[src/rtl/jtag_boundary_scan_tap_if.sv]
// Boundary-scan TAP signal bundle.
// Carries the serial test port (TMS, TDI, TDO, TDO_en) and the pad/core
// boundary signals. TCK and TRSTn are not in the bundle; they stay as plain
// ports on the TAP.
//   master : tester/pad/core side. Drives TMS, TDI, sys_in and core_out.
//   slave  : the TAP. Drives TDO, TDO_en, core_in and sys_out.
interface jtag_boundary_scan_tap_if #(
  parameter int N_IN  = 16,
  parameter int N_OUT = 16
);
  logic             TMS;
  logic             TDI;
  logic             TDO;
  logic             TDO_en;
  logic [N_IN-1:0]  sys_in;
  logic [N_IN-1:0]  core_in;
  logic [N_OUT-1:0] core_out;
  logic [N_OUT-1:0] sys_out;

  modport master (
    output TMS, TDI, sys_in, core_out,
    input  TDO, TDO_en, core_in, sys_out
  );

  modport slave (
    input  TMS, TDI, sys_in, core_out,
    output TDO, TDO_en, core_in, sys_out
  );
endinterface

[src/rtl/jtag_boundary_scan_tap.sv]
// IEEE 1149.1 boundary-scan TAP, parametrised.
// It contains the 16-state TAP controller, an IR_W-bit instruction register,
// a bypass register, a 32-bit IDCODE register, and an (N_IN+N_OUT)-bit
// boundary register with its update latch.
// The supported instructions are EXTEST=0, SAMPLE/PRELOAD=1, IDCODE=2 and
// INTEST=3. Every other opcode acts as BYPASS.
// Ports:
//   TCK   : test clock. Every flop updates on the rising edge.
//   TRSTn : asynchronous, active-low reset.
//   bus   : slave side of jtag_boundary_scan_tap_if. It carries TMS, TDI,
//           TDO and TDO_en, plus sys_in/core_in (pads to core) and
//           core_out/sys_out (core to pads).
module jtag_boundary_scan_tap #(
  parameter int          N_IN   = 16,
  parameter int          N_OUT  = 16,
  parameter int          IR_W   = 4,
  parameter logic [31:0] IDCODE = 32'h1000_0A5B
) (
  input  logic                      TCK,
  input  logic                      TRSTn,
  jtag_boundary_scan_tap_if.slave   bus
);

  localparam int BSR_W = N_IN + N_OUT;

  localparam logic [IR_W-1:0] OP_EXTEST = IR_W'(0);
  localparam logic [IR_W-1:0] OP_SAMPLE = IR_W'(1);
  localparam logic [IR_W-1:0] OP_IDCODE = IR_W'(2);
  localparam logic [IR_W-1:0] OP_INTEST = IR_W'(3);

  typedef enum logic [3:0] {
    TLR, RTI,
    SEL_DR, CAP_DR, SH_DR, EX1_DR, PAUSE_DR, EX2_DR, UPD_DR,
    SEL_IR, CAP_IR, SH_IR, EX1_IR, PAUSE_IR, EX2_IR, UPD_IR
  } tap_state_t;

  tap_state_t       state, state_nxt;
  logic             tdo_en;
  logic [IR_W-1:0]  ir_sh, ir;
  logic [BSR_W-1:0] bsr, upd;
  logic [31:0]      id_reg;
  logic             bypass_reg;
  logic             sel_bsr, sel_id;
  logic             tdo;

  always_comb begin
    state_nxt = state;
    unique case (state)
      TLR:      state_nxt = bus.TMS ? TLR    : RTI;
      RTI:      state_nxt = bus.TMS ? SEL_DR : RTI;
      SEL_DR:   state_nxt = bus.TMS ? SEL_IR : CAP_DR;
      CAP_DR:   state_nxt = bus.TMS ? EX1_DR : SH_DR;
      SH_DR:    state_nxt = bus.TMS ? EX1_DR : SH_DR;
      EX1_DR:   state_nxt = bus.TMS ? UPD_DR : PAUSE_DR;
      PAUSE_DR: state_nxt = bus.TMS ? EX2_DR : PAUSE_DR;
      EX2_DR:   state_nxt = bus.TMS ? UPD_DR : SH_DR;
      UPD_DR:   state_nxt = bus.TMS ? SEL_DR : RTI;
      SEL_IR:   state_nxt = bus.TMS ? TLR    : CAP_IR;
      CAP_IR:   state_nxt = bus.TMS ? EX1_IR : SH_IR;
      SH_IR:    state_nxt = bus.TMS ? EX1_IR : SH_IR;
      EX1_IR:   state_nxt = bus.TMS ? UPD_IR : PAUSE_IR;
      PAUSE_IR: state_nxt = bus.TMS ? EX2_IR : PAUSE_IR;
      EX2_IR:   state_nxt = bus.TMS ? UPD_IR : SH_IR;
      UPD_IR:   state_nxt = bus.TMS ? SEL_DR : RTI;
      default:  state_nxt = TLR;
    endcase
  end

  // TDO_en is registered from the next state, so it is high exactly for
  // the cycles spent in a Shift state.
  always_ff @(posedge TCK or negedge TRSTn) begin
    if (!TRSTn) begin
      state  <= TLR;
      tdo_en <= 1'b0;
    end else begin
      state  <= state_nxt;
      tdo_en <= (state_nxt == SH_DR) || (state_nxt == SH_IR);
    end
  end

  // The IR is loaded on the edge that enters Test-Logic-Reset, so IDCODE is
  // already selected during the first cycle spent there.
  always_ff @(posedge TCK or negedge TRSTn) begin
    if (!TRSTn) begin
      ir_sh <= '0;
      ir    <= OP_IDCODE;
    end else begin
      if (state == CAP_IR)
        ir_sh <= IR_W'(1);
      else if (state == SH_IR)
        ir_sh <= {bus.TDI, ir_sh[IR_W-1:1]};

      if (state_nxt == TLR)
        ir <= OP_IDCODE;
      else if (state == UPD_IR)
        ir <= ir_sh;
    end
  end

  always_comb begin
    sel_bsr = (ir == OP_EXTEST) || (ir == OP_SAMPLE) || (ir == OP_INTEST);
    sel_id  = (ir == OP_IDCODE);
  end

  always_ff @(posedge TCK or negedge TRSTn) begin
    if (!TRSTn) begin
      bsr        <= '0;
      upd        <= '0;
      id_reg     <= '0;
      bypass_reg <= 1'b0;
    end else begin
      unique case (state)
        CAP_DR: begin
          bsr        <= {bus.sys_in, bus.core_out};
          id_reg     <= IDCODE;
          bypass_reg <= 1'b0;
        end
        SH_DR: begin
          if (sel_bsr)
            bsr <= {bus.TDI, bsr[BSR_W-1:1]};
          else if (sel_id)
            id_reg <= {bus.TDI, id_reg[31:1]};
          else
            bypass_reg <= bus.TDI;
        end
        UPD_DR: begin
          if (sel_bsr)
            upd <= bsr;
        end
        default: ;
      endcase
    end
  end

  always_comb begin
    tdo = 1'b0;
    if (state == SH_IR)
      tdo = ir_sh[0];
    else if (state == SH_DR)
      tdo = sel_bsr ? bsr[0] : (sel_id ? id_reg[0] : bypass_reg);
  end

  assign bus.TDO     = tdo;
  assign bus.TDO_en  = tdo_en;
  assign bus.core_in = (ir == OP_INTEST) ? upd[BSR_W-1:N_OUT] : bus.sys_in;
  assign bus.sys_out = (ir == OP_EXTEST) ? upd[N_OUT-1:0]     : bus.core_out;

endmodule

[src/flat_wrapper.sv]
// flat-port wrapper written by rule: the top's interface ports become plain ports
module jtag_boundary_scan_tap_flat 
#(
  parameter int          N_IN   = 16,
  parameter int          N_OUT  = 16,
  parameter int          IR_W   = 4,
  parameter logic [31:0] IDCODE = 32'h1000_0A5B
)
  (TCK, TRSTn, bus_TMS, bus_TDI, bus_sys_in, bus_core_out, bus_TDO, bus_TDO_en, bus_core_in, bus_sys_out);
  jtag_boundary_scan_tap_if #(.N_IN(N_IN), .N_OUT(N_OUT)) bus_i ();
  input  logic TCK;
  input  logic TRSTn;
  input wire logic [$bits(bus_i.TMS)-1:0] bus_TMS;
  input wire logic [$bits(bus_i.TDI)-1:0] bus_TDI;
  input wire logic [$bits(bus_i.sys_in)-1:0] bus_sys_in;
  input wire logic [$bits(bus_i.core_out)-1:0] bus_core_out;
  output wire logic [$bits(bus_i.TDO)-1:0] bus_TDO;
  output wire logic [$bits(bus_i.TDO_en)-1:0] bus_TDO_en;
  output wire logic [$bits(bus_i.core_in)-1:0] bus_core_in;
  output wire logic [$bits(bus_i.sys_out)-1:0] bus_sys_out;
  assign bus_i.TMS = bus_TMS;
  assign bus_i.TDI = bus_TDI;
  assign bus_i.sys_in = bus_sys_in;
  assign bus_i.core_out = bus_core_out;
  assign bus_TDO = bus_i.TDO;
  assign bus_TDO_en = bus_i.TDO_en;
  assign bus_core_in = bus_i.core_in;
  assign bus_sys_out = bus_i.sys_out;
  jtag_boundary_scan_tap #(.N_IN(N_IN), .N_OUT(N_OUT), .IR_W(IR_W), .IDCODE(IDCODE)) u_core (.TCK(TCK), .TRSTn(TRSTn), .bus(bus_i));
endmodule
[config.mk]
export PLATFORM = asap7
export DESIGN_NAME = jtag_boundary_scan_tap_flat
export DESIGN_NICKNAME = d
export VERILOG_FILES = /design/src/rtl/jtag_boundary_scan_tap_if.sv /design/src/rtl/jtag_boundary_scan_tap.sv /design/src/flat_wrapper.sv
export SDC_FILE = /design/constraint.sdc
export NUM_CORES = 1
export LEC_CHECK = 0
export ABC_AREA = 0
export BUFFER_PORTS_ARGS = -buffer_cell BUFx2_ASAP7_75t_R
export CAP_MARGIN = 20
export CORE_UTILIZATION = 55
export CORNER = BC
export CTS_BUF_LIST = BUFx4_ASAP7_75t_R BUFx8_ASAP7_75t_R
export DETAILED_ROUTE_END_ITERATION = 10
export PLACE_DENSITY = 0.8
export SYNTH_ARGS = -nofsm -noshare
export SYNTH_HDL_FRONTEND = slang
export SYNTH_SLANG_ARGS = --single-unit
[constraint.sdc]
# times in ps, capacitances in fF
create_clock -name TCK -period 180 [get_ports TCK]
set_clock_uncertainty 5 [all_clocks]
set_input_delay 18 -clock TCK [delete_from_list [all_inputs] [get_ports TCK]]
set_output_delay 18 -clock TCK [all_outputs]
set_load 0.5 [all_outputs]
==> flow_summary_export.csv, run 1 <==
group,metric,value,unit
synthesis,ys_warn_count,1,
synthesis,syn_avg_cell_area,0.155,um^2
run_status,violations,"setup timing",
setup_path,crit_cells,6,
synthesis,synth_area_leaders,"DFFASRHQNx1, AO21x1, AOI21x1",
die,io_pins,70,
power,powerDensity,42700,nW/um^2
global_route,m4_usage,1.76,%
timing,hold_viol,0,
run_status,status,"finished with violations",
global_route,grt_busiest_layer,"M2",
timing,setup_viol,129,
setup_path,cp.arrival,206,ps
clock_tree,cts_tree,"built",
clock_tree,path_clk_slew,22,ps
cells_and_area,fin_util,74.5,%
drt,wl_per_cell,2.11,um
power,ir_worst_vdd,12.4,mV
timing,fmax,4.36,GHz
drt,drc,0,
power,pwr-share-comb,55.1,%
hold_path,hold_class,"input pin to flip-flop",
drt,num_vias,6857,
setup_path,rr_worst_depth,8,
setup_path,crit_path_cell_trace,"BUFx3, OR3x2, BUFx6f, NOR2x2, AO21x1, BUFx3",
drt,dr.pass1.iters,4,
setup_path,crit_path_end_kind,"primary output",
place,gp_congestion,0.552,
setup_path,critPathKind,"flip-flop to primary output",
synthesis,synth_area_leader_cell,"DFFASRHQNx1",
cells_and_area,stdcell_area,110,um^2
setup_path,startpoint_type,"flip-flop",
cells_and_area,drive_gt1_share,35.5,%
setup_path,crit_path_start,"u_core.ir[0]",
drt,final_antenna_net_count,0,
setup_path,critPathMaxFanout,8,
place,place_ws,-0.935,ps
synthesis,ys_seq_area_share,50.3,%
setup_path,cp.required,157,ps
timing,whs,0.885,ps
power,p_sw,1.84,mW
synthesis,synth_area,82.9,um^2
setup_path,reg2reg_from,"u_core.state[2]",
drt,wl,1.97,mm
setup_path,r2r_setup_slack,-26,ps
global_route,grt-ovfl-total,0,
global_route,m2_usage,26.7,%
setup_path,path_buf_inv,3,
cells_and_area,syn_to_final_growth,33.2,%
die,initial_core_util,55.9,%
die,die_h,14.3,um
drt,drt_iter0_drc,275,
timing,min_period_over_period,127,%
synthesis,synth-seq-cells,110,
power,p_sw_share,39.0,%
power,p_clk_share,10.1,%
clock_tree,ctsRootBufferMaster,"BUFx4",
clock_tree,cts_max_level,3,
cells_and_area,layout.nets,874,
drt,viasPerCell,7.35,
global_route,use_m3,24.7,%
cells_and_area,antenna_cells,0,
timing,report.final.slew_viol_count,0,
setup_path,timing.critical_path.mode_cell,"BUFx3",
global_route,grt_pass1_wl,3.14,mm
setup_path,cp-endpoint,"bus_core_in[14]",
clock_tree,numClockSinks,110,
synthesis,yosysUniqueCellTypes,33,
die,num_rows,45,
setup_path,cpMaxStageDelayCell,"DFFASRHQNx1",
die,die_area,204,um^2
setup_path,max_stage_delay,46,ps
timing,period_needed,229,ps
synthesis,syn_inst,535,
setup_path,reg2reg_to,"u_core.bsr[24]",
clock_tree,clockBufferDepth,2,
timing,fin_ws,-49.3,ps
die,dieWidth,14.3,um
place,placedInstanceArea,96.3,um^2
clock_tree,cts_made_buffers,9,
global_route,track_usage,11.6,%
timing,slew_headroom,76.9,%
cells_and_area,final.fill_count,604,
place,hpwlAfterDp,1.17,mm
die,core_area,148,um^2
power,p_int,2.88,mW
synthesis,synth_top_area_share,50.3,%
place,io_buffers,69,
power,power_leakage,55.3,nW
power,pwr-share-seq,34.8,%
global_route,grt_pass1_vias,6257,
clock_tree,clk_latency,50,ps
run,cap_viol_max_count,0,
timing,rsz0062_at_grt,"yes",
global_route,grt_max_degree,38,
setup_path,cpLargestDelayFamily,"buffers and inverters",
timing,worst_pin_slew,73.9,ps
==> worst reg2reg max path: cells and delay by family, from the launching register on <==
kind	cells	stage delay, ps
flops	1	49
simple gates	1	26
compound gates	2	43
buf+inv	5	78
==> cell families after synthesis <==
logic type | after synthesis | synth area share (%)
flops | 110 | 50.3
buf+inv | 95 | 7.85
compound gates | 223 | 29.9
other cells | 1 | 0.0528
simple gates | 105 | 11.8
xor+xnor | 1 | 0.193
==> how the worst min path moves through the flow <==
stage                     endpoint             start  depth (start not counted)  slack (ps)
floorplan             u_core.ir[1]             TRSTn                          0         -13
global placement    u_core.upd[31]             TRSTn                          1          18
detailed placement  u_core.bsr[31]             TRSTn                          1          18
CTS                 u_core.bsr[15]  bus_core_out[15]                          4        0.03
global route        u_core.bsr[15]  bus_core_out[15]                          4         0.2
finish               u_core.bsr[1]   bus_core_out[1]                          4         0.9
==> cell usage in the layout, fill, tap and decap left out, types with 5 or more instances in the layout <==
master / count
NOR2x1: 28
NOR2x2: 9
BUFx2: 120
OA21x2: 5
OA211x2: 13
BUFx12f: 11
NAND2x1: 8
AO32x1: 34
AO221x1: 24
INVx1: 47
AO21x2: 7
BUFx4: 11
TIEHIx1: 110
AOI21x1: 43
AO21x1: 67
DFFASRHQNx1: 110
AND3x1: 38
BUFx6f: 35
BUFx3: 60
OAI21x1: 23
==> Yosys cell counts <==
cell type,number
AO21x2,7
BUFx3,10
NAND2x2,3
TIEHIx1,1
BUFx12f,1
NOR2x2,1
AND3x1,38
AO32x1,34
OA21x2,5
INVx3,1
AOI22x1,1
NOR2x1,36
INVx2,1
BUFx4f,1
XOR2x2,1
OA211x2,13
AO22x1,5
NAND2x1,8
AND2x2,2
AO221x1,24
OA222x2,1
AND2x4,3
INVx1,47
AO21x1,67
AND4x2,3
BUFx6f,8
AND4x1,2
OR3x1,7
OR4x1,2
AOI21x1,43
OAI21x1,23
BUFx2,26
DFFASRHQNx1,110
==> area by class of cell <==
class | count | area [um^2] | area share [%]
Timing Repair Buffer | 229 | 22.3 | 20.2
Tap cell | 90 | 2.62 | 2.38
Clock buffer | 12 | 1.30 | 1.18
Inverter | 49 | 2.19 | 1.98
Multi-Input combinational cell | 329 | 35.2 | 31.9
Sequential cell | 110 | 41.7 | 37.8
Clock inverter | 4 | 0.262 | 0.238
Tie cell | 110 | 4.81 | 4.36
==> per-layer routing <==
metal	vias up	wire length [um]
M5	0	68
M6	0	0
M2	3680	609
M1	2428	-
M7	-	0
M3	679	1030
M4	70	265
==> per-stage QoR <==
stage               power [mW]  TNS, ps  std cells
CTS                       4.57    -2436        927
global placement          3.61   -0.167        808
finish                    4.72    -2946        933
floorplan                 3.24        0        644
detailed placement        3.65    -9.15        808
global route              4.85    -3387        933
==> repair_timing <==
| action | CTS | global route |
|---|---|---|
| gates cloned | 14 | 4 |
| hold endpoints to repair | 147 | 2 |
| hold buffers | 68 | 2 |
| setup buffers | 21 | 5 |
| pin swaps | 9 | 23 |
| resized for setup | 76 | 44 |
| endpoints found under the setup margin | 96 | 133 |
==> power groups by stage <==
stage	Sequential [mW]	Combinational, mW	Clock, mW
final	1.64	2.60	0.475
after detailed placement	1.66	1.99	0
after global placement	1.65	1.96	0
after floorplan	1.64	1.61	0
after CTS	1.62	2.46	0.478
after global routing	1.66	2.69	0.498
Power figures use the tool's default switching activity.
==> run 2, diff against run 1 <==
Settings changed: BUFFER_PORTS_ARGS -buffer_cell BUFx2_ASAP7_75t_R to -buffer_cell BUFx3_ASAP7_75t_R, PLACE_DENSITY 0.8 to 0.77.
Clock period 180 ps to 240 ps, I/O delays scaled along.
==> run 2 against run 1 <==
Compared with the run above: sequential power decreased by 24%; clock-buffer cell count increased by 1; critical path depth unchanged; worst hold slack improved by 1.9 ps; routed wire length decreased by 17%; cell count decreased by 9.1%; sequential share of layout area increased by 3.5 points; largest cell class unchanged; core utilization decreased by 6.3 points; clock power decreased by 21%; flip-flop and latch count unchanged; the run now ends clean; combinational power decreased by 43%.
==> flow_summary_export.csv, run 2 (same netlist as run 1, synthesis figures left out) <==
group,metric,value,unit
global_route,track_usage,9.59,%
cells_and_area,drive_gt1_share,28.1,%
power,p_sw,1.25,mW
place,io_buffers,69,
setup_path,cp.arrival,210,ps
hold_path,hold_class,"input pin to flip-flop",
power,ir_worst_vdd,7.93,mV
drt,drc,0,
setup_path,cp.required,211,ps
die,io_pins,70,
clock_tree,clk_latency,50,ps
hold_path,min_from,"bus_sys_in[8]",
drt,viasPerCell,7.24,
setup_path,startpoint_type,"flip-flop",
place,hpwlAfterDp,1.06,mm
cells_and_area,fin_util,68.1,%
global_route,grt_pass1_vias,5584,
die,core_area,148,um^2
timing,report.final.slew_viol_count,0,
cells_and_area,layout_common_cells,"DFFASRHQNx1, TIEHIx1, BUFx3",
timing,period_needed,239,ps
clock_tree,numClockSinks,110,
clock_tree,cts_max_level,3,
timing,whs,2.81,ps
drt,dr.pass1.iters,5,
power,p_clk_share,12.0,%
cells_and_area,syn_to_final_growth,21.8,%
drt,num_vias,6138,
drt,wl,1.64,mm
global_route,grt_max_degree,47,
drt,drt_iter0_drc,313,
cells_and_area,layout.nets,789,
timing,slew_headroom,55.2,%
timing,worst_pin_slew,143,ps
power,pwr-share-comb,47.9,%
power,pwr-share-seq,40.1,%
clock_tree,clockBufferDepth,2,
clock_tree,path_clk_slew,23,ps
run_status,status,"finished clean",
run,cap_viol_max_count,0,
place,place_ws,23.4,ps
setup_path,critPathKind,"flip-flop to primary output",
setup_path,critPathMaxFanout,8,
die,die_area,204,um^2
cells_and_area,final.fill_count,709,
setup_path,max_stage_delay,52,ps
power,p_sw_share,40.3,%
setup_path,r2r_setup_slack,21,ps
setup_path,crit_path_cell_trace,"NAND2x2, OR3x2, BUFx12f, NOR2x1, AO21x1, BUFx3",
timing,fin_ws,1.29,ps
place,gp_congestion,0.533,
clock_tree,ctsRootBufferMaster,"BUFx4",
drt,wl_per_cell,1.93,um
timing,min_period_over_period,99.5,%
timing,hold_viol,0,
hold_path,hold_depth,4,
clock_tree,cts_made_buffers,9,
global_route,grt_pass1_wl,2.62,mm
global_route,grt-ovfl-total,0,
power,p_int,1.85,mW
setup_path,crit_path_start,"u_core.ir[3]",
timing,fmax,4.19,GHz
setup_path,cpMaxStageDelayCell,"DFFASRHQNx1",
drt,final_antenna_net_count,0,
power,powerDensity,30700,nW/um^2
setup_path,crit_path_end_kind,"primary output",
die,initial_core_util,55.9,%
power,power_leakage,45.1,nW
timing,rsz0062_at_grt,"yes",
die,num_rows,45,
timing,setup_viol,0,
setup_path,rr_worst_depth,6,
die,die_h,14.3,um
clock_tree,cts_tree,"built",
die,dieWidth,14.3,um
setup_path,reg2reg_from,"u_core.state[2]",
cells_and_area,antenna_cells,0,
[run 2: cell types whose count changed in the layout (fill, tap and decap cells not counted), sizes merged]
cell / before / now
BUF: 241 / 157
INV: 53 / 52
[run 2: layout make-up]
cell class	count	area [um^2]	share of cell area [%]
sequential	110	41.7	41.3
tap	90	2.62	2.60
multi-input combinational	329	35.3	34.9
timing repair buffer	144	12.7	12.6
clock buffer	13	1.47	1.46
inverter	49	2.19	2.17
clock inverter	3	0.219	0.217
tie	110	4.81	4.76
[run 2: per-stage QoR]
step	power [mW]	TNS [ps]	instance area [um^2]	cells
final	3.10	0	101	848
after global placement	2.59	0	94.0	776
after floorplan	2.43	0	87.7	644
after CTS	3.04	0	99.6	842
after global routing	3.21	-114	101	848
after detailed placement	2.62	0	94.0	776
[run 2: critical path, delay by kind of cell (launching register included)]
family          cells  cell delay [ps]
simple gates        3               58
flops               1               52
buf+inv             2               30
compound gates      1               13
[run 2: timing repair]
action                                  CTS  global route
endpoints found under the setup margin   33            32
setup buffers                             9             2
endpoints found under the hold margin    74             0
resized for setup                         2            20
cloned                                    0             4
hold buffers                             41             0
pin swaps                                 2             3
[run 2: routing by layer]
metal	GRT usage, %	share of wire, %	wire length [um]
M4	1.66	9.7	159
M7	0	0	0
M6	0	0	0
M3	19.5	52	846
M5	3.73	4.0	66
M2	22.1	34	564
[run 2: path summary, 6_finish.rpt]
check                                   end
min in group asynchronous      u_core.ir[1]
setup / recovery             bus_core_in[6]
max in group asynchronous  u_core.id_reg[9]
hold / removal               u_core.bsr[24]
setup reg to reg             u_core.bsr[25]
hold reg to reg            u_core.id_reg[8]
[run 2: power groups by stage]
stage	logic (mW)	clock network, mW	registers [mW]
after detailed placement	1.36	0	1.26
after CTS	1.43	0.376	1.23
final	1.49	0.373	1.24
after global routing	1.55	0.395	1.26
after floorplan	1.20	0	1.23
after global placement	1.34	0	1.25
==> run 3, diff against run 2 <==
Clock period 240 ps to 248 ps, I/O delays scaled along.
==> run 3 against run 2 <==
Compared with the run above: clock-buffer cell count down 4; non-clock buffer count down 6; die area unchanged; combinational power down 6%; largest cell class unchanged; largest power group unchanged; highest routed layer unchanged.
==> flow_summary_export.csv, run 3 (same netlist as run 1, synthesis figures left out) <==
group,metric,value,unit
timing,hold_viol,0,
drt,wl_m3,850,um
global_route,track_usage,9.58,%
clock_tree,ctsRootBufferMaster,"BUFx4",
cells_and_area,layout.nets,783,
setup_path,cp.arrival,211,ps
die,die_h,14.3,um
drt,drc,0,
cells_and_area,drive_gt1_share,26.1,%
place,io_buffers,69,
timing,period_needed,241,ps
drt,wl_m2,553,um
setup_path,critPathMaxFanout,32,
drt,num_vias,6123,
global_route,grt_max_degree,47,
die,num_rows,45,
clock_tree,cts_max_level,3,
clock_tree,path_clk_slew,24,ps
timing,tns,0,ps
die,core_area,148,um^2
die,dieWidth,14.3,um
cells_and_area,final.fill_count,745,
setup_path,critPathKind,"flip-flop to primary output",
cells_and_area,syn_to_final_growth,20.2,%
global_route,grt_pass1_vias,5562,
drt,final_antenna_net_count,0,
drt,dr.pass1.iters,4,
clock_tree,cts_tree,"built",
setup_path,cp.required,218,ps
drt,drt_iter0_drc,245,
timing,slew_headroom,69.5,%
drt,wl,1.62,mm
drt,viasPerCell,7.27,
drt,wl_per_cell,1.92,um
run_status,status,"finished clean",
clock_tree,clk_latency,51,ps
place,hpwlAfterDp,1.06,mm
timing,whs,2.94,ps
clock_tree,clockBufferDepth,2,
die,initial_core_util,55.9,%
timing,report.final.slew_viol_count,0,
drt,wl_m4,159,um
timing,worst_pin_slew,97.7,ps
power,powerDensity,29300,nW/um^2
place,gp_congestion,0.543,
clock_tree,cts_made_buffers,9,
timing,rsz0062_at_grt,"no",
timing,min_period_over_period,97.1,%
run,cap_viol_max_count,0,
hold_path,hold_class,"input pin to flip-flop",
timing,fmax,4.15,GHz
timing,setup_viol,0,
power,ir_worst_vdd,7.59,mV
global_route,grt_pass1_wl,2.64,mm
cells_and_area,antenna_cells,0,
clock_tree,numClockSinks,110,
cells_and_area,layout_common_cells,"DFFASRHQNx1, TIEHIx1, BUFx3",
setup_path,crit_path_end_kind,"primary output",
power,power_leakage,43.4,nW
global_route,grt-ovfl-total,0,
setup_path,startpoint_type,"flip-flop",
die,io_pins,70,
die,die_area,204,um^2
run 3: cell types whose count changed in the layout (fill, tap and decap cells not counted), moves of 2 or more:
cell / change
NOR2x2: -10
BUFx6f: -4
BUFx3: -3
BUFx4: -2
BUFx8: -2
NOR2x1: +10
run 3: final timing paths:
path | end | slack, ps | startpoint | cells past startpoint
max | bus_core_in[2] | 7 | u_core.ir[3] | 6
min | u_core.bsr[6] | 3 | bus_core_out[6] | 4
max reg2reg | u_core.id_reg[30] | 33 | u_core.state[2] | 5
min reg2reg | u_core.id_reg[27] | 30 | u_core.id_reg[28] | 1
max in group asynchronous | u_core.upd[6] | 163 | TRSTn | 5
min in group asynchronous | u_core.upd[27] | 7 | TRSTn | 4
run 3: metrics by stage:
| step | utilization (%) | power (mW) | area, um^2 | instances | setup slack, ps |
|---|---|---|---|---|---|
| final | 67.2 | 2.92 | 99.6 | 842 | 7.27 |
| after global routing | 67.2 | 3.02 | 99.6 | 842 | 0.949 |
| after CTS | 66.6 | 2.88 | 98.7 | 834 | 1.92 |
| after detailed placement | 63.4 | 2.53 | 94.0 | 776 | 40.8 |
| after global placement | 63.4 | 2.51 | 94.0 | 776 | 42.4 |
| after floorplan | - | 2.35 | 87.7 | 644 | 66.5 |
run 3: power breakdown:
group / total (mW) / internal (mW) / switching, mW
Clock: 0.337 / 0.105 / 0.232
Combinational: 1.40 / 0.639 / 0.759
Sequential: 1.18 / 0.976 / 0.209
Total: 2.92 / 1.72 / 1.20
run 3: layer usage:
metal	global-route usage, %	up-vias	share of wire, %
M1	-	2246	-
M2	21.9	3371	34
M3	20.0	450	53
M4	1.72	56	9.8
M5	3.13	0	3.2
M6	0	0	0
M7	0	-	0
run 3: what timing repair did:
item                                    4_1_cts  5_1_grt
gates cloned                                  0        2
setup buffers                                 2        5
hold endpoints to repair                     82        1
hold buffers                                 40        1
endpoints found under the setup margin       24       33
pin swaps                                     0        3
resized for setup                             0        5
run 3: cell type report:
class	count	area [um^2]	area share (%)
inverter	49	2.19	2.20
sequential	110	41.7	41.9
tap	90	2.62	2.63
clock buffer	9	0.919	0.922
multi-input combinational	329	34.7	34.8
clock inverter	7	0.773	0.776
timing repair buffer	138	11.9	12.0
tie	110	4.81	4.83
run 3: critical path, stage by stage (launching register included):
cell and delay (ps):
DFFASRHQNx1 52, NAND2x2 19, OR3x1 17, BUFx10 21, NOR2x1 11, AO21x1 17
BUFx3 12
